==> src/rtl/lcd_timing_pkg.sv <==
// Shared constants, state type and helpers for the 480x272 RGB565 LCD timing sequencer.
package lcd_timing_pkg;

  localparam int CNT_W = 10;

  localparam int R_W = 5;
  localparam int G_W = 6;
  localparam int B_W = 5;

  localparam int DEF_H_ACTIVE = 480;
  localparam int DEF_H_FP     = 8;
  localparam int DEF_H_SYNC   = 4;
  localparam int DEF_H_BP     = 43;
  localparam int DEF_V_ACTIVE = 272;
  localparam int DEF_V_FP     = 8;
  localparam int DEF_V_SYNC   = 4;
  localparam int DEF_V_BP     = 12;

  typedef enum logic [1:0] {
    IDLE,
    RUN,
    DRAIN
  } state_t;

  function automatic int h_total(input int active, input int fp, input int sync, input int bp);
    return active + fp + sync + bp;
  endfunction

  function automatic int v_total(input int active, input int fp, input int sync, input int bp);
    return active + fp + sync + bp;
  endfunction

endpackage

==> src/rtl/lcd_timing_counter.sv <==
// Pixel-tick qualified horizontal/vertical position counters with region decode.
module lcd_timing_counter
  import lcd_timing_pkg::*;
#(
  parameter int H_ACTIVE = DEF_H_ACTIVE,
  parameter int H_FP     = DEF_H_FP,
  parameter int H_SYNC   = DEF_H_SYNC,
  parameter int H_BP     = DEF_H_BP,
  parameter int V_ACTIVE = DEF_V_ACTIVE,
  parameter int V_FP     = DEF_V_FP,
  parameter int V_SYNC   = DEF_V_SYNC,
  parameter int V_BP     = DEF_V_BP
) (
  input  logic             clk,
  input  logic             rst,
  input  logic             advance,
  output logic [CNT_W-1:0] h_cnt,
  output logic [CNT_W-1:0] v_cnt,
  output logic             active,
  output logic             hsync_act,
  output logic             vsync_act,
  output logic             frame_last
);

  localparam logic [CNT_W-1:0] H_LAST    = CNT_W'(h_total(H_ACTIVE, H_FP, H_SYNC, H_BP) - 1);
  localparam logic [CNT_W-1:0] V_LAST    = CNT_W'(v_total(V_ACTIVE, V_FP, V_SYNC, V_BP) - 1);
  localparam logic [CNT_W-1:0] H_ACT_END = CNT_W'(H_ACTIVE);
  localparam logic [CNT_W-1:0] V_ACT_END = CNT_W'(V_ACTIVE);
  localparam logic [CNT_W-1:0] HS_BEGIN  = CNT_W'(H_ACTIVE + H_FP);
  localparam logic [CNT_W-1:0] HS_END    = CNT_W'(H_ACTIVE + H_FP + H_SYNC);
  localparam logic [CNT_W-1:0] VS_BEGIN  = CNT_W'(V_ACTIVE + V_FP);
  localparam logic [CNT_W-1:0] VS_END    = CNT_W'(V_ACTIVE + V_FP + V_SYNC);

  always_ff @(posedge clk or posedge rst) begin
    if (rst) begin
      h_cnt <= '0;
      v_cnt <= '0;
    end else if (advance) begin
      if (h_cnt == H_LAST) begin
        h_cnt <= '0;
        v_cnt <= (v_cnt == V_LAST) ? '0 : v_cnt + 1'b1;
      end else begin
        h_cnt <= h_cnt + 1'b1;
      end
    end
  end

  // Region order on both axes is active, front porch, sync, back porch.
  assign active     = (h_cnt < H_ACT_END) && (v_cnt < V_ACT_END);
  assign hsync_act  = (h_cnt >= HS_BEGIN) && (h_cnt < HS_END);
  assign vsync_act  = (v_cnt >= VS_BEGIN) && (v_cnt < VS_END);
  assign frame_last = (h_cnt == H_LAST) && (v_cnt == V_LAST);

endmodule

==> src/rtl/lcd_timing_ctrl.sv <==
// LCD timing sequencer: counters (s0), pixel request stage (s1), registered panel outputs (s2).
module lcd_timing_ctrl
  import lcd_timing_pkg::*;
#(
  parameter int H_ACTIVE = DEF_H_ACTIVE,
  parameter int H_FP     = DEF_H_FP,
  parameter int H_SYNC   = DEF_H_SYNC,
  parameter int H_BP     = DEF_H_BP,
  parameter int V_ACTIVE = DEF_V_ACTIVE,
  parameter int V_FP     = DEF_V_FP,
  parameter int V_SYNC   = DEF_V_SYNC,
  parameter int V_BP     = DEF_V_BP,
  parameter bit HS_POL   = 1'b0,
  parameter bit VS_POL   = 1'b0
) (
  input  logic             clk,
  input  logic             rst,
  input  logic             pix_ce,
  input  logic             enable,
  output logic             pix_req,
  output logic [CNT_W-1:0] pix_x,
  output logic [CNT_W-1:0] pix_y,
  input  logic             pix_valid,
  input  logic [R_W-1:0]   pix_r,
  input  logic [G_W-1:0]   pix_g,
  input  logic [B_W-1:0]   pix_b,
  output logic             lcd_de,
  output logic             lcd_hsync,
  output logic             lcd_vsync,
  output logic [R_W-1:0]   lcd_r,
  output logic [G_W-1:0]   lcd_g,
  output logic [B_W-1:0]   lcd_b,
  output logic             frame_start,
  output logic             line_start,
  output logic             underflow,
  input  logic             underflow_clr
);

  state_t           state;
  logic [CNT_W-1:0] h_cnt;
  logic [CNT_W-1:0] v_cnt;
  logic             active;
  logic             hsync_act;
  logic             vsync_act;
  logic             frame_last;
  logic             go;
  logic             advance;
  logic             de_d1;
  logic             hs_d1;
  logic             vs_d1;
  logic             fs_q;
  logic             ls_q;
  logic             miss;

  // In IDLE the counters sit at 0, so an enable tick processes (0,0) immediately.
  assign go      = (state != IDLE) || enable;
  assign advance = pix_ce && go;

  lcd_timing_counter #(
    .H_ACTIVE(H_ACTIVE), .H_FP(H_FP), .H_SYNC(H_SYNC), .H_BP(H_BP),
    .V_ACTIVE(V_ACTIVE), .V_FP(V_FP), .V_SYNC(V_SYNC), .V_BP(V_BP)
  ) u_counter (
    .clk        (clk),
    .rst        (rst),
    .advance    (advance),
    .h_cnt      (h_cnt),
    .v_cnt      (v_cnt),
    .active     (active),
    .hsync_act  (hsync_act),
    .vsync_act  (vsync_act),
    .frame_last (frame_last)
  );

  always_ff @(posedge clk or posedge rst) begin
    if (rst) begin
      state   <= IDLE;
      pix_req <= 1'b0;
      pix_x   <= '0;
      pix_y   <= '0;
      de_d1   <= 1'b0;
      hs_d1   <= 1'b0;
      vs_d1   <= 1'b0;
      fs_q    <= 1'b0;
      ls_q    <= 1'b0;
    end else if (pix_ce) begin
      pix_req <= go && active;
      de_d1   <= go && active;
      hs_d1   <= go && hsync_act;
      vs_d1   <= go && vsync_act;
      fs_q    <= go && active && (h_cnt == '0) && (v_cnt == '0);
      ls_q    <= go && active && (h_cnt == '0);
      if (go && active) begin
        pix_x <= h_cnt;
        pix_y <= v_cnt;
      end
      // A frame always runs to completion; enable is only honoured at the final wrap.
      case (state)
        IDLE:    if (enable) state <= RUN;
        RUN: begin
          if (!enable) state <= frame_last ? IDLE : DRAIN;
        end
        DRAIN:   if (frame_last) state <= enable ? RUN : IDLE;
        default: state <= IDLE;
      endcase
    end
  end

  assign miss = pix_ce && pix_req && !pix_valid;

  always_ff @(posedge clk or posedge rst) begin
    if (rst) begin
      lcd_de    <= 1'b0;
      lcd_hsync <= ~HS_POL;
      lcd_vsync <= ~VS_POL;
      lcd_r     <= '0;
      lcd_g     <= '0;
      lcd_b     <= '0;
    end else if (pix_ce) begin
      lcd_de    <= de_d1;
      lcd_hsync <= hs_d1 ? HS_POL : ~HS_POL;
      lcd_vsync <= vs_d1 ? VS_POL : ~VS_POL;
      if (pix_req && pix_valid) begin
        lcd_r <= pix_r;
        lcd_g <= pix_g;
        lcd_b <= pix_b;
      end else begin
        lcd_r <= '0;
        lcd_g <= '0;
        lcd_b <= '0;
      end
    end
  end

  // Set wins over clear so a miss is never lost to a coincident clear.
  always_ff @(posedge clk or posedge rst) begin
    if (rst) begin
      underflow <= 1'b0;
    end else if (miss) begin
      underflow <= 1'b1;
    end else if (underflow_clr) begin
      underflow <= 1'b0;
    end
  end

  assign frame_start = fs_q && pix_ce;
  assign line_start  = ls_q && pix_ce;

endmodule
==> config.mk <==
export PLATFORM = asap7
export DESIGN_NAME = lcd_timing_ctrl
export DESIGN_NICKNAME = d
export VERILOG_FILES = /design/src/rtl/lcd_timing_pkg.sv /design/src/rtl/lcd_timing_counter.sv /design/src/rtl/lcd_timing_ctrl.sv
export SDC_FILE = /design/constraint.sdc
export NUM_CORES = 1
export LEC_CHECK = 0
export ABC_AREA = 1
export BUFFER_PORTS_ARGS = -buffer_cell BUFx2_ASAP7_75t_R
export CAP_MARGIN = 20
export CORE_MARGIN = 1
export CORE_UTILIZATION = 40
export CORNER = WC
export DETAILED_ROUTE_END_ITERATION = 10
export PLACE_DENSITY = 0.69
export SLEW_MARGIN = 15
export SYNTH_ARGS = -nofsm -noshare
export SYNTH_HDL_FRONTEND = slang
export SYNTH_SLANG_ARGS = --single-unit
==> constraint.sdc <==
# times in ps, capacitances in fF
create_clock -name clk -period 610 [get_ports clk]
set_input_delay 183 -clock clk [delete_from_list [all_inputs] [get_ports clk]]
set_output_delay 183 -clock clk [all_outputs]
set_load 2 [all_outputs]
==> asap7_excerpts/config.mk <==
# Excerpt of asap7/config.mk
# A value set with ?= is a default, which the design's own settings replace.
export DONT_USE_CELLS          = *x1p*_ASAP7* *xp*_ASAP7*
export DONT_USE_CELLS          += SDF* ICG*
export MIN_ROUTING_LAYER       ?= M2
export MIN_CLK_ROUTING_LAYER   ?= M4
export MAX_ROUTING_LAYER       ?= M7
==> asap7_excerpts/tech.lef <==
# Excerpt of asap7/lef/asap7_tech_1x_201209.lef
LAYER M1
  TYPE ROUTING ;
  DIRECTION VERTICAL ;
  PITCH 0.036 ;
  WIDTH 0.018 ;
END M1
LAYER M2
  TYPE ROUTING ;
  DIRECTION HORIZONTAL ;
  WIDTH 0.018 ;
  PITCH 0.045 0.036 ;
END M2
LAYER M3
  TYPE ROUTING ;
  DIRECTION VERTICAL ;
  PITCH 0.036 ;
  WIDTH 0.018 ;
END M3
LAYER M4
  TYPE ROUTING ;
  DIRECTION HORIZONTAL ;
  PITCH 0.048 ;
  WIDTH 0.024 ;
END M4
LAYER M5
  TYPE ROUTING ;
  DIRECTION VERTICAL ;
  PITCH 0.048 ;
  WIDTH 0.024 ;
END M5
LAYER M6
  TYPE ROUTING ;
  DIRECTION HORIZONTAL ;
  PITCH 0.064 ;
  WIDTH 0.032 ;
END M6
LAYER M7
  TYPE ROUTING ;
  DIRECTION VERTICAL ;
  PITCH 0.064 ;
  WIDTH 0.032 ;
  TYPE ROUTING ;
  DIRECTION VERTICAL ;
END M7
# Excerpt of asap7/lef/asap7sc7p5t_28_R_1x_220121a.lef
SITE asap7sc7p5t
  CLASS CORE ;
  SIZE 0.054 BY 0.270 ;
END asap7sc7p5t
==> asap7_excerpts/setRC.tcl <==
# Excerpt of asap7/setRC.tcl
# kohm/um and fF/um, for estimates until the routed wires are extracted.
set_layer_rc -layer M2 -resistance 4.62311E-02 -capacitance 1.84542E-01
set_layer_rc -layer M3 -resistance 3.63251E-02 -capacitance 1.53955E-01
set_layer_rc -layer M4 -resistance 2.03083E-02 -capacitance 1.89434E-01
set_layer_rc -layer M5 -resistance 1.93005E-02 -capacitance 1.71593E-01
set_layer_rc -layer M6 -resistance 1.18619E-02 -capacitance 1.76146E-01
set_layer_rc -layer M7 -resistance 1.25311E-02 -capacitance 1.47030E-01
set_wire_rc -signal -resistance 3.23151E-02 -capacitance 1.73323E-01
set_wire_rc -clock -resistance 5.13971E-02 -capacitance 1.44549E-01
==> asap7_excerpts/cells.lib <==
/* Parts of the Liberty data used for synthesis and timing (excerpt, values as in the source). It
   holds, for a selection of cell families, the type with the most instances after synthesis of run
   1. It also covers part of the worst setup path after synthesis of run 1. Delay tables are given
   for some arcs of that path. Further tables are examples, with their first few index points only.
   Units and nominal conditions, the same in each file, are given once. Other cells, attributes and
   tables are omitted. */
/* asap7/lib/NLDM/asap7sc7p5t_INVBUF_RVT_SS_nldm_220122.lib.gz */
library (asap7sc7p5t_INVBUF_RVT_SS_nldm_211120) {
  delay_model : table_lookup;
  capacitive_load_unit (1,ff);
  leakage_power_unit : "1pW";
  time_unit : "1ps";
  voltage_unit : "1V";
  nom_temperature : 100;
  nom_voltage : 0.63;
  operating_conditions (PVT_0P63V_100C) {
    process : 1;
    temperature : 100;
    voltage : 0.63;
  }
  lu_table_template (delay_template_7x7_x1) {
    variable_1 : input_net_transition;
    variable_2 : total_output_net_capacitance;
  }
  cell (BUFx2_ASAP7_75t_R) {
    area : 0.0729;
    pin (Y) {
      direction : output;
      function : "A";
      timing () {
        related_pin : "A";
        timing_sense : positive_unate;
        timing_type : combinational;
        cell_fall (delay_template_7x7_x1) {
          index_1 ("5, 10, 20, 40, 80, 160, 320");
          index_2 ("1.44, 2.88, 5.76, 11.52, 23.04, 46.08, 92.16");
          values ( \
            "27.6902, 32.3373, 40.2369, 54.6986, 82.7959, 138.678, 250.223", \
            "29.3422, 33.9744, 41.8852, 56.3616, 84.4575, 140.361, 251.908", \
            "32.9584, 37.607, 45.5072, 60.0092, 88.1342, 144.035, 255.588", \
            "39.9892, 44.6455, 52.5143, 66.8659, 94.9252, 150.788, 262.339", \
            "51.0861, 56.051, 64.2226, 78.8034, 106.827, 162.144, 273.686", \
            "65.5947, 71.0918, 79.6918, 94.6481, 122.853, 178.479, 288.892", \
            "84.2326, 90.3932, 99.7744, 115.247, 143.56, 199.475, 310.949" \
          );
        }
      }
    }
    pin (A) {
      direction : input;
      capacitance : 0.5065;
    }
  }
  cell (INVx1_ASAP7_75t_R) {
    area : 0.04374;
    leakage_power () {
      value : 707.158;
    }
    pin (Y) {
      direction : output;
      function : "!A";
      timing () {
        related_pin : "A";
        timing_sense : negative_unate;
        timing_type : combinational;
        cell_rise (delay_template_7x7_x1) {
          index_1 ("5, 10, 20, 40, 80, 160, 320");
          index_2 ("0.72, 1.44, 2.88, 5.76, 11.52, 23.04, 46.08");
          values ( \
            "9.93603, 14.6233, 23.8787, 42.3144, 79.1168, 152.711, 299.817", \
            "11.7055, 16.4251, 25.6911, 44.1006, 80.8881, 154.471, 301.598", \
            "15.21, 20.0288, 29.3156, 47.7034, 84.4857, 158.116, 305.027", \
            "20.1677, 26.8262, 36.9058, 55.3468, 92.0173, 165.379, 312.396", \
            "26.7299, 36.0015, 49.924, 70.5385, 107.323, 180.453, 327.172", \
            "35.0102, 47.861, 67.3146, 96.2208, 137.845, 211.234, 357.597", \
            "45.5214, 63.2034, 89.6068, 130.32, 188.379, 272.288, 419.513" \
          );
        }
      }
    }
    pin (A) {
      direction : input;
      capacitance : 0.578766;
    }
  }
}
/* asap7/lib/NLDM/asap7sc7p5t_OA_RVT_SS_nldm_211120.lib.gz */
library (asap7sc7p5t_OA_RVT_SS_nldm_211120) {
  power_lut_template (power_template_7x7_x1) {
    variable_1 : input_transition_time;
    variable_2 : total_output_net_capacitance;
  }
  cell (OAI21x1_ASAP7_75t_R) {
    area : 0.11664;
    leakage_power () {
      value : 1909.21;
    }
    pin (Y) {
      direction : output;
      function : "(!A1 * !A2) + (!B)";
      internal_power () {
        related_pin : "B";
        when : "(!A1 * A2)";
        rise_power (power_template_7x7_x1) {
          index_1 ("5, 10");
          index_2 ("0.72, 1.44, 2.88");
          values ( \
            "0.260313, 0.26357, 0.266428", \
            "0.255686, 0.258936, 0.263544" \
          );
        }
      }
    }
    pin (A1) {
      direction : input;
      capacitance : 1.02824;
    }
    pin (A2) {
      direction : input;
      capacitance : 0.874367;
    }
    pin (B) {
      direction : input;
      capacitance : 1.16756;
    }
  }
}
/* asap7/lib/NLDM/asap7sc7p5t_SEQ_RVT_SS_nldm_220123.lib */
library (asap7sc7p5t_SEQ_RVT_SS_nldm_220123) {
  power_lut_template (passive_power_template_7x1) {
    variable_1 : input_transition_time;
  }
  cell (DFFASRHQNx1_ASAP7_75t_R) {
    area : 0.37908;
    leakage_power () {
      value : 4004.39;
    }
    pin (QN) {
      direction : output;
      function : "IQN";
    }
    pin (CLK) {
      direction : input;
      capacitance : 0.433982;
      internal_power () {
        when : "(!D * !RESETN * !SETN * !QN)";
        rise_power (passive_power_template_7x1) {
          index_1 ("5, 10, 20");
          values ( \
            "0.212268, 0.210696, 0.208206" \
          );
        }
      }
    }
    pin (D) {
      direction : input;
      capacitance : 0.527811;
    }
    pin (RESETN) {
      direction : input;
      capacitance : 0.704025;
    }
    pin (SETN) {
      direction : input;
      capacitance : 1.02641;
    }
    ff (IQN,IQNN) {
      clear : "!SETN";
      clocked_on : "CLK";
      next_state : "!D";
      preset : "!RESETN";
    }
  }
}
/* asap7/lib/NLDM/asap7sc7p5t_SIMPLE_RVT_SS_nldm_211120.lib.gz */
library (asap7sc7p5t_SIMPLE_RVT_SS_nldm_211120) {
  lu_table_template (delay_template_7x7_x1) {
    variable_1 : input_net_transition;
    variable_2 : total_output_net_capacitance;
  }
  cell (NAND2x1_ASAP7_75t_R) {
    area : 0.08748;
    leakage_power () {
      value : 1019.9;
    }
    pin (Y) {
      direction : output;
      function : "(!A) + (!B)";
    }
    pin (A) {
      direction : input;
      capacitance : 0.924899;
    }
    pin (B) {
      direction : input;
      capacitance : 0.924444;
    }
  }
  cell (NOR2x1_ASAP7_75t_R) {
    area : 0.08748;
    leakage_power () {
      value : 1352.53;
    }
    pin (Y) {
      direction : output;
      function : "(!A * !B)";
      timing () {
        related_pin : "B";
        timing_sense : negative_unate;
        timing_type : combinational;
        cell_fall (delay_template_7x7_x1) {
          index_1 ("5, 10, 20, 40, 80, 160, 320");
          index_2 ("0.72, 1.44, 2.88, 5.76, 11.52, 23.04, 46.08");
          values ( \
            "10.1934, 13.9223, 20.9734, 34.9962, 62.8774, 118.555, 229.875", \
            "11.8605, 15.5936, 22.746, 36.7519, 64.6009, 120.45, 231.687", \
            "15.4593, 19.281, 26.4083, 40.5106, 68.3756, 124.102, 235.211", \
            "20.5977, 25.8017, 33.9297, 48.0459, 75.9674, 131.651, 242.712", \
            "27.8939, 35.2207, 46.3748, 63.4005, 91.3216, 146.939, 257.706", \
            "38.4387, 48.4326, 64.1508, 87.6635, 122.453, 178.686, 287.481", \
            "53.7454, 67.3051, 89.0294, 120.683, 169.392, 239.551, 352.34" \
          );
        }
      }
    }
    pin (A) {
      direction : input;
      capacitance : 0.940205;
    }
    pin (B) {
      direction : input;
      capacitance : 0.955654;
    }
  }
}
* The excerpt's cells in the synthesized netlist of run 1
Instances and area:
- INVx1 | number 76, area of all instances 3.324 um^2
- DFFASRHQNx1 | number 67, area of all instances 25.398 um^2
- NAND2x1 | number 44, area of all instances 3.849 um^2
- OAI21x1 | number 35, area of all instances 4.082 um^2
- NOR2x1 | number 31, area of all instances 2.712 um^2
- BUFx2 | number 29, area of all instances 2.114 um^2
- other types (25) | number 116, area of all instances 14.143 um^2
- total | number 398, area of all instances 55.623 um^2

* Worst setup path after synthesis of run 1, arc by arc
Ideal clock, no wire load.
Launch: path type input-to-output, arrival at the input port 183.0 ps
Arcs:
- BUFx2 | pins A -> Y, edge in and out fall -> fall, input slew 0.0 ps, load 3.25 fF, arc delay 31.7 ps
- INVx1 | pins A -> Y, edge in and out fall -> rise, input slew 23.6 ps, load 1.97 fF, arc delay 24.7 ps
- BUFx2 | pins A -> Y, edge in and out rise -> rise, input slew 33.9 ps, load 4.34 fF, arc delay 44.8 ps
- BUFx2 | pins A -> Y, edge in and out rise -> rise, input slew 36.7 ps, load 9.62 fF, arc delay 63.0 ps
- NOR2x1 | pins B -> Y, edge in and out rise -> fall, input slew 73.4 ps, load 2.00 fF, arc delay 37.8 ps
End of the path: arrival 385.1 ps, required time 427.0 ps, path slack 41.9 ps

==> qor.yml, run 1 <==
status: "completed"
antenna_cells: 0
drive_gt1_share_pct: 22.0
grt_max_degree: 42
viasPerCell: 6.10
vias: 3660
clkSinkCount: 67
grt_pass1_wl_mm: 1.63
yosysTopAreaCellShare_pct: 45.7
yosysMostFrequentCell: "INVx1"
fill_cells: 725
timing.fmax_mhz: 2060
dp_hpwl_microns: 778
synth_cell_types: 31
internal_power_w: 0.000176
synth.yosys.warnings: 1
swShare_pct: 38.8
drtIter0Drc: 100
cts_buffer_depth: 2
clock_tree.root_cell: "BUFx4"
cp_max_fo: 4
multi_input_area_sq_um: 23.7
end_kind: "output port"
grtUsageTotal_pct: 6.56
r2r_end: "ls_q"
fin_tns_setup_ps: 0
core_sq_um: 136
synth.avg_cell_area_sq_um: 0.140
wl_per_cell_microns: 1.67
row_count: 43
clkPwrFrac_pct: 24.4
slew_headroom_pct: 41.4
syn_inst: 398
finalSetupViolCount: 0
overflow: 0
ys_async_sr_fraction_pct: 100
clock_latency_ps: 88
dr.pass1.iters: 3
synth_seq_cells: 67
grt_pass1_vias: 3306
p_seq_share_pct: 40.1
syn_to_final_growth_pct: 16.9
hold_viol_final: 0
cts_buffers: 9
finalWorstPathRequiredPeriod_ps: 486
crit_start: "pix_ce"
ys_top_cells_by_count: "76 x INVx1, 67 x DFFASRHQNx1, 44 x NAND2x1"
power_w: 0.000288
p_leak_nw: 624
initial_core_util_pct: 40.9
gp_congestion: 0.572
ir_drop_mv: 2.04
hold_path.class: "register to register"
synth_area_leaders: "DFFASRHQNx1 46%, OAI21x1 7.3%, NAND3x1 7.2%, NAND2x1 6.9%, INVx1 6.0%"
r2r-start: "u_counter.h_cnt[7]"
switchingPower_w: 0.000112
synth-seq-area-share_pct: 45.7
portBuffers: 64
ant_nets: 0
cp-start-kind: "input pin"
power_density_nw_per_um2: 4420
r2r_cells: 7
final_nets: 533
routed_wl_mm: 1.00
htreeDepth: 3
critPathRequiredTime_ps: 427
rsz0062_at_grt: "no"
r2r_slack_ps: 145
synth_top_area_cell: "DFFASRHQNx1"
io_pins: 65
regArea_sq_um: 25.4
min_period_over_period_pct: 79.7
path_clk_slew_ps: 31
postPlaceCellArea_sq_um: 63.4
endpoint: "frame_start"
fp.dieArea_sq_um: 190
combPwrFrac_pct: 35.5
holdBufCountCts: 0
post-cts-setup-buffers: 0
crit_arrival_ps: 303
min_from: "vs_d1"
utilization_pct: 47.8
cts_tree: "built"
netlist_area_sq_um: 55.6
setup.worst_path.class: "input pin to output port"
final_area_sq_um: 65.0
die_w_microns: 13.8
ctsResizeCount: 0
die_y_microns: 13.8
report.final.slew_viol_count: 0
synth_flop_cell: "DFFASRHQNx1"
tightest_slew_ps: 188
skew_ps: 4.94
timing.max_cap.violations: 0
remaining_drc_errors: 0
area by class of cell:
cell class	count	share of cell area (%)
multi-input combinational	216	36.5
clock buffer	13	2.42
inverter	79	5.51
sequential	67	39.0
tap	86	3.86
clock inverter	1	0.112
tie	67	4.51
timing repair buffer	71	8.05
layer usage:
layer	share of wire (%)	vias to the layer above	wire, microns	global-route usage (%)
M7	0	-	0	0
M6	0	0	0	0
M5	3.3	0	33	2.68
M4	6.7	27	67	1.43
M3	48	173	481	12.2
M2	42	2057	422	16.1
M1	-	1403	-	-
power by group through the flow:
| stage | combinational [W] | sequential, W | clock [W] |
|---|---|---|---|
| 2_1_floorplan | 0.0000849 | 0.000115 | 0 |
| 3_3_place_gp | 0.000101 | 0.000117 | 0 |
| 3_5_place_dp | 0.000102 | 0.000117 | 0 |
| 4_1_cts | 0.000103 | 0.000115 | 0.0000715 |
| 5_1_grt | 0.000108 | 0.000117 | 0.0000747 |
| 6_report | 0.000102 | 0.000115 | 0.0000703 |
cell usage in the layout (no fill, tap or decap), types with 2 or more instances in the layout:
| master | count |
|---|---|
| BUFx2 | 70 |
| NAND3x1 | 25 |
| INVx1 | 74 |
| DFFASRHQNx1 | 67 |
| XOR2x2 | 7 |
| TIEHIx1 | 67 |
| NOR2x2 | 2 |
| OR2x2 | 2 |
| NAND2x1 | 44 |
| AO32x1 | 18 |
| OAI21x1 | 35 |
| BUFx10 | 2 |
| OA21x2 | 3 |
| AO21x1 | 7 |
| NOR2x1 | 31 |
| INVx2 | 2 |
| NOR3x1 | 4 |
| AND3x1 | 11 |
| AOI21x1 | 8 |
| BUFx4 | 9 |
| AND2x2 | 8 |
| OR3x1 | 4 |
| AND4x1 | 2 |
| INVx3 | 3 |
critical path, cell delays in order:
cell and delay, ps:
BUFx2 35, INVx2 25, NOR2x1 21, BUFx2 38
metrics by stage:
step	setup slack, ps	hold slack [ps]	instances
4_1_cts	122	82.1	600
2_1_floorplan	14.2	76.9	464
3_3_place_gp	101	82.6	586
3_5_place_dp	94.1	82.2	586
5_1_grt	118	83.4	600
6_report	124	81.9	600
how the worst min path moves through the flow:
stage | endpoint | slack, ps | depth (start not counted)
2_1_floorplan | vs_d1 | 77 | 1
3_3_place_gp | vs_d1 | 83 | 1
3_5_place_dp | vs_d1 | 82 | 1
4_1_cts | vs_d1 | 82 | 1
5_1_grt | vs_d1 | 83 | 1
6_report | vs_d1 | 82 | 1
cells by family after synthesis:
logic type	count (synthesis)	share of synthesized area [%]
AO/OA/AOI/OAI	73	15.0
flip-flops	67	45.7
AND/OR/NAND/NOR	136	25.6
buffers and inverters	114	11.6
other	1	0.0786
XOR/XNOR	7	2.02
sequential cells by signal (all words and copies together), names as in the netlist:
signal,cells
lcd_hsync,1
de_d1,1
pix_x,10
hs_d1,1
lcd_b,5
lcd_de,1
lcd_vsync,1
pix_y,10
state,2
u_counter.h_cnt,10
fs_q,1
ls_q,1
lcd_r,5
u_counter.v_cnt,10
lcd_g,6
underflow,1
vs_d1,1
Power figures use the tool's default switching activity.
==> run 2: changes to the inputs <==
- clock period: 610 -> 425 ps (I/O delays scaled with it)
==> qor.yml, run 2 (synthesis gave the netlist of run 1 again) <==
status: "completed"
gp_congestion: 0.567
cp_max_fo: 11
vias: 3731
viasPerCell: 6.00
tightest_slew_ps: 170
finalWorstPathRequiredPeriod_ps: 407
ctsResizeCount: 0
path_clk_slew_ps: 33
crit_arrival_ps: 468
utilization_pct: 49.3
path_cells: "NAND2x1 > NOR2x1 > INVx1 > NOR2x2 > NAND2x2 > BUFx6f > NAND2x1 > NAND2x1"
grtUsageTotal_pct: 6.86
fin_tns_setup_ps: 0
clock_latency_ps: 89
grt_pass1_vias: 3555
setup.worst_path.class: "register to register"
wl_m3_microns: 495
rsz0062_at_grt: "no"
m2Wirelength_microns: 419
timing.fmax_mhz: 2460
max_stage_delay_ps: 126
drtIter0Drc: 65
post-cts-setup-buffers: 0
io_pins: 65
cts_tree: "built"
core_sq_um: 136
drive_gt1_share_pct: 25.2
cp_common_cell: "NAND2x1"
initial_core_util_pct: 40.9
die_w_microns: 13.8
layout_common_cells: "83 x BUFx2, 74 x INVx1, 67 x DFFASRHQNx1, 67 x TIEHIx1, 44 x NAND2x1"
overflow: 0
dr.pass1.iters: 2
antenna_cells: 0
timing.max_cap.violations: 0
r2r_slack_ps: 18
critPathRequiredTime_ps: 487
cp-start-kind: "register"
r2r_cells: 8
ir_drop_mv: 2.75
r2r-start: "u_counter.h_cnt[8]"
grt_max_degree: 35
die_y_microns: 13.8
syn_to_final_growth_pct: 20.7
ant_nets: 0
report.final.slew_viol_count: 0
grt_pass1_wl_mm: 1.73
p_leak_nw: 670
hold_viol_final: 0
end_kind: "register"
layout_commonest_cell: "BUFx2"
min_from: "underflow_clr"
row_count: 43
clock_tree.root_cell: "BUFx4"
cts_buffer_depth: 2
cts_buffers: 9
remaining_drc_errors: 0
htreeDepth: 3
final_nets: 553
holdPathStages: 3
dp_hpwl_microns: 811
wl_per_cell_microns: 1.64
fp.dieArea_sq_um: 190
min_period_over_period_pct: 95.7
power_density_nw_per_um2: 6540
finalSetupViolCount: 0
dr_wl_m4_microns: 83
slew_headroom_pct: 46.8
r2r_end: "u_counter.v_cnt[9]"
portBuffers: 64
skew_ps: 5.44
slowest_stage: "DFFASRHQNx1"
holdBufCountCts: 0
hold_path.class: "input pin to register"
clkSinkCount: 67
whs_endpoint: "underflow"
routed_wl_mm: 1.02
==> run 2: cell count changes in the layout (fill, tap and decap cells not counted) <==
cell and delta:
BUFx8 -1, BUFx5 -1, BUFx3 +4, INVx3 -1, INVx5 +2, BUFx10 +2, BUFx6f +3, BUFx2 +13
INVx4 +1
==> run 2: power breakdown <==
part / total, W / switching (W) / internal, W / leakage (nW)
combinational: 0.000164 / 0.000101 / 0.0000629 / 494
sequential: 0.000157 / 0.0000143 / 0.000143 / 139
clock: 0.000117 / 0.0000531 / 0.0000638 / 36.8
total: 0.000439 / 0.000168 / 0.000270 / 670
==> run 2: cell type report <==
| class | instances | area [sq um] |
|---|---|---|
| multi-input cells | 216 | 23.7 |
| flip-flops and latches | 67 | 25.4 |
| clock inverters | 3 | 0.292 |
| repair buffers | 91 | 6.93 |
| well taps | 86 | 2.51 |
| clock buffers | 13 | 1.74 |
| inverters | 79 | 3.59 |
| tie cells | 67 | 2.93 |
| fillers | 718 | 68.9 |
==> run 2: through the flow <==
stage          total power, W  worst slack [ps]  instance area (sq um)  hold WS, ps  std cells
6_report             0.000439              18.3                   67.1         69.6        622
5_1_grt              0.000458             0.499                   67.1         62.7        622
4_1_cts              0.000442              17.7                   67.1         67.0        622
3_5_place_dp         0.000325              9.09                   65.1         83.6        606
3_3_place_gp         0.000323              21.2                   65.1         83.7        606
2_1_floorplan        0.000286             0.225                   58.6         76.9        464
==> run 2: worst max-delay path, delay by kind of cell (launching register included) <==
family	cells	cell delay, ps
DFF	1	126
and+or+nand+nor	6	173
buffers and inverters	2	76
==> run 2: how the worst max path moves through the flow <==
stage	slack, ps	start	cells after the start	end
6_report	18	u_counter.h_cnt[8]	8	u_counter.v_cnt[9]
5_1_grt	0.5	u_counter.h_cnt[8]	7	pix_y[4]
4_1_cts	18	u_counter.h_cnt[8]	8	u_counter.v_cnt[8]
3_5_place_dp	9	pix_ce	5	lcd_r[3]
3_3_place_gp	21	pix_ce	5	lcd_r[3]
2_1_floorplan	0.2	pix_ce	5	frame_start
==> run 2: routing by layer <==
| layer | share of wire [%] | up-vias | global-route usage, % |
|---|---|---|---|
| M1 | - | 1445 | - |
| M2 | 41 | 2081 | 16.1 |
| M3 | 49 | 182 | 13.8 |
| M4 | 8.1 | 23 | 1.76 |
| M5 | 2.0 | 0 | 1.92 |
| M6 | 0 | 0 | 0 |
| M7 | 0 | - | 0 |
==> run 3: changes to the inputs <==
==> constraint.sdc (replaced) <==
# times in ps, capacitances in fF
create_clock -name clk -period 425 [get_ports clk]
set_input_delay 85 -clock clk [delete_from_list [all_inputs] [get_ports clk]]
set_output_delay 85 -clock clk [all_outputs]
set_load 2 [all_outputs]
==> qor.yml, run 3 (synthesis gave the netlist of run 1 again) <==
vias: 3749
grt_pass1_vias: 3507
m2Wirelength_microns: 392
status: "completed"
p_leak_nw: 673
max_stage_delay_ps: 115
fin_cells: 627
clock_tree.root_cell: "BUFx4"
cp-start-kind: "register"
slowest_stage: "DFFASRHQNx1"
overflow: 0
clock_latency_ps: 92
finalWorstPathRequiredPeriod_ps: 401
hold_viol_final: 0
finalSetupViolCount: 0
ir_drop_mv: 2.52
final_nets: 558
viasPerCell: 5.98
core_sq_um: 136
place_ws_ps: 15.8
setup.worst_path.class: "register to register"
dp_hpwl_microns: 805
remaining_drc_errors: 0
path_clk_slew_ps: 35
layout_commonest_cell: "BUFx2"
critPathRequiredTime_ps: 488
placed_cells: 604
grt_max_degree: 31
fin_tns_setup_ps: 0
skew_ps: 6.02
syn_to_final_growth_pct: 20.9
gp_congestion: 0.551
die_w_microns: 13.8
routed_wl_mm: 1.03
end_kind: "register"
regArea_sq_um: 25.4
path_cells: "NOR2x1 > NAND3x1 > NAND2x1 > NOR2x2 > BUFx3 > NAND3x1 > NAND2x1"
power_density_nw_per_um2: 6450
dr_wl_m4_microns: 94
grtUsageTotal_pct: 6.84
clkSinkCount: 67
cts_tree: "built"
cp_max_fo: 9
hold_slack_ps: 22.2
multi_input_area_sq_um: 23.7
cts_buffers: 9
ant_nets: 0
rsz0062_at_grt: "no"
io_pins: 65
timing.fmax_mhz: 2490
report.final.slew_viol_count: 0
hold_path.class: "input pin to async pin"
drive_gt1_share_pct: 25.9
grt_pass1_wl_mm: 1.70
r2r_end: "pix_y[5]"
tightest_slew_ps: 143
row_count: 43
portBuffers: 64
layout_common_cells: "89 x BUFx2, 74 x INVx1, 67 x DFFASRHQNx1, 67 x TIEHIx1, 44 x NAND2x1"
r2r-start: "u_counter.h_cnt[8]"
r2r_cells: 7
drtIter0Drc: 116
fill_cells: 690
wl_m3_microns: 518
power_w: 0.000434
cts_buffer_depth: 2
die_y_microns: 13.8
fp.dieArea_sq_um: 190
initial_core_util_pct: 40.9
r2r_slack_ps: 24
timing.max_cap.violations: 0
min_period_over_period_pct: 94.5
htreeDepth: 3
antenna_cells: 0
dr.pass1.iters: 4
worst_slack_ps: 23.5
crit_arrival_ps: 464
crit_family: "simple AND/OR/NAND/NOR gates"
wl_per_cell_microns: 1.64
slew_headroom_pct: 55.4
critPathBufInv: 1
[run 3: cell count changes in the layout (fill, tap and decap cells not counted)]
cell    before  now
BUFx2       83   89
BUFx10       4    2
BUFx5        0    2
BUFx6f       3    1
BUFx3        5    4
BUFx8        0    1
INVx3        2    3
[run 3: per-stage QoR]
stage	utilization, %	instance area (sq um)
3_5_place_dp	47.7	64.9
4_1_cts	49.0	66.7
6_report	49.4	67.2
3_3_place_gp	47.7	64.9
5_1_grt	49.4	67.2
2_1_floorplan	-	58.5
[run 3: per-layer routing]
metal	up-vias	global-route usage, %	part of all wire, %
M3	195	13.6	50
M5	0	2.31	2.3
M7	-	0	0
M1	1455	-	-
M6	0	0	0
M2	2072	15.5	38
M4	27	2.05	9.1
[run 3: worst max-delay path by stage]
| stage | endpoint | from | cells after the start |
|---|---|---|---|
| 2_1_floorplan | u_counter.v_cnt[8] | u_counter.h_cnt[7] | 8 |
| 3_3_place_gp | pix_x[8] | u_counter.h_cnt[8] | 7 |
| 3_5_place_dp | pix_x[7] | u_counter.h_cnt[8] | 7 |
| 4_1_cts | pix_x[7] | u_counter.h_cnt[8] | 7 |
| 5_1_grt | pix_y[0] | u_counter.h_cnt[7] | 7 |
| 6_report | pix_y[5] | u_counter.h_cnt[8] | 7 |
[run 3: timing repair]
action                                 4_1_cts  5_1_grt
hold buffers                                 0        0
endpoints found under the hold margin        0        0
gates resized for setup                      0        1
setup buffers                                0        7
setup endpoints to repair                    0       11
[run 3: cell type report]
class | instances | area share [%]
Clock buffer | 12 | 2.23
Clock inverter | 4 | 0.542
Inverter | 79 | 5.33
Multi-Input combinational cell | 216 | 35.3
Sequential cell | 67 | 37.8
Tap cell | 86 | 3.73
Tie cell | 67 | 4.36
Timing Repair Buffer | 96 | 10.7
[run 3: where the power goes]
group	switching (W)	internal, W	total, W
logic	0.000102	0.0000632	0.000165
clock network	0.0000552	0.0000554	0.000111
registers	0.0000148	0.000143	0.000158
total	0.000171	0.000262	0.000434
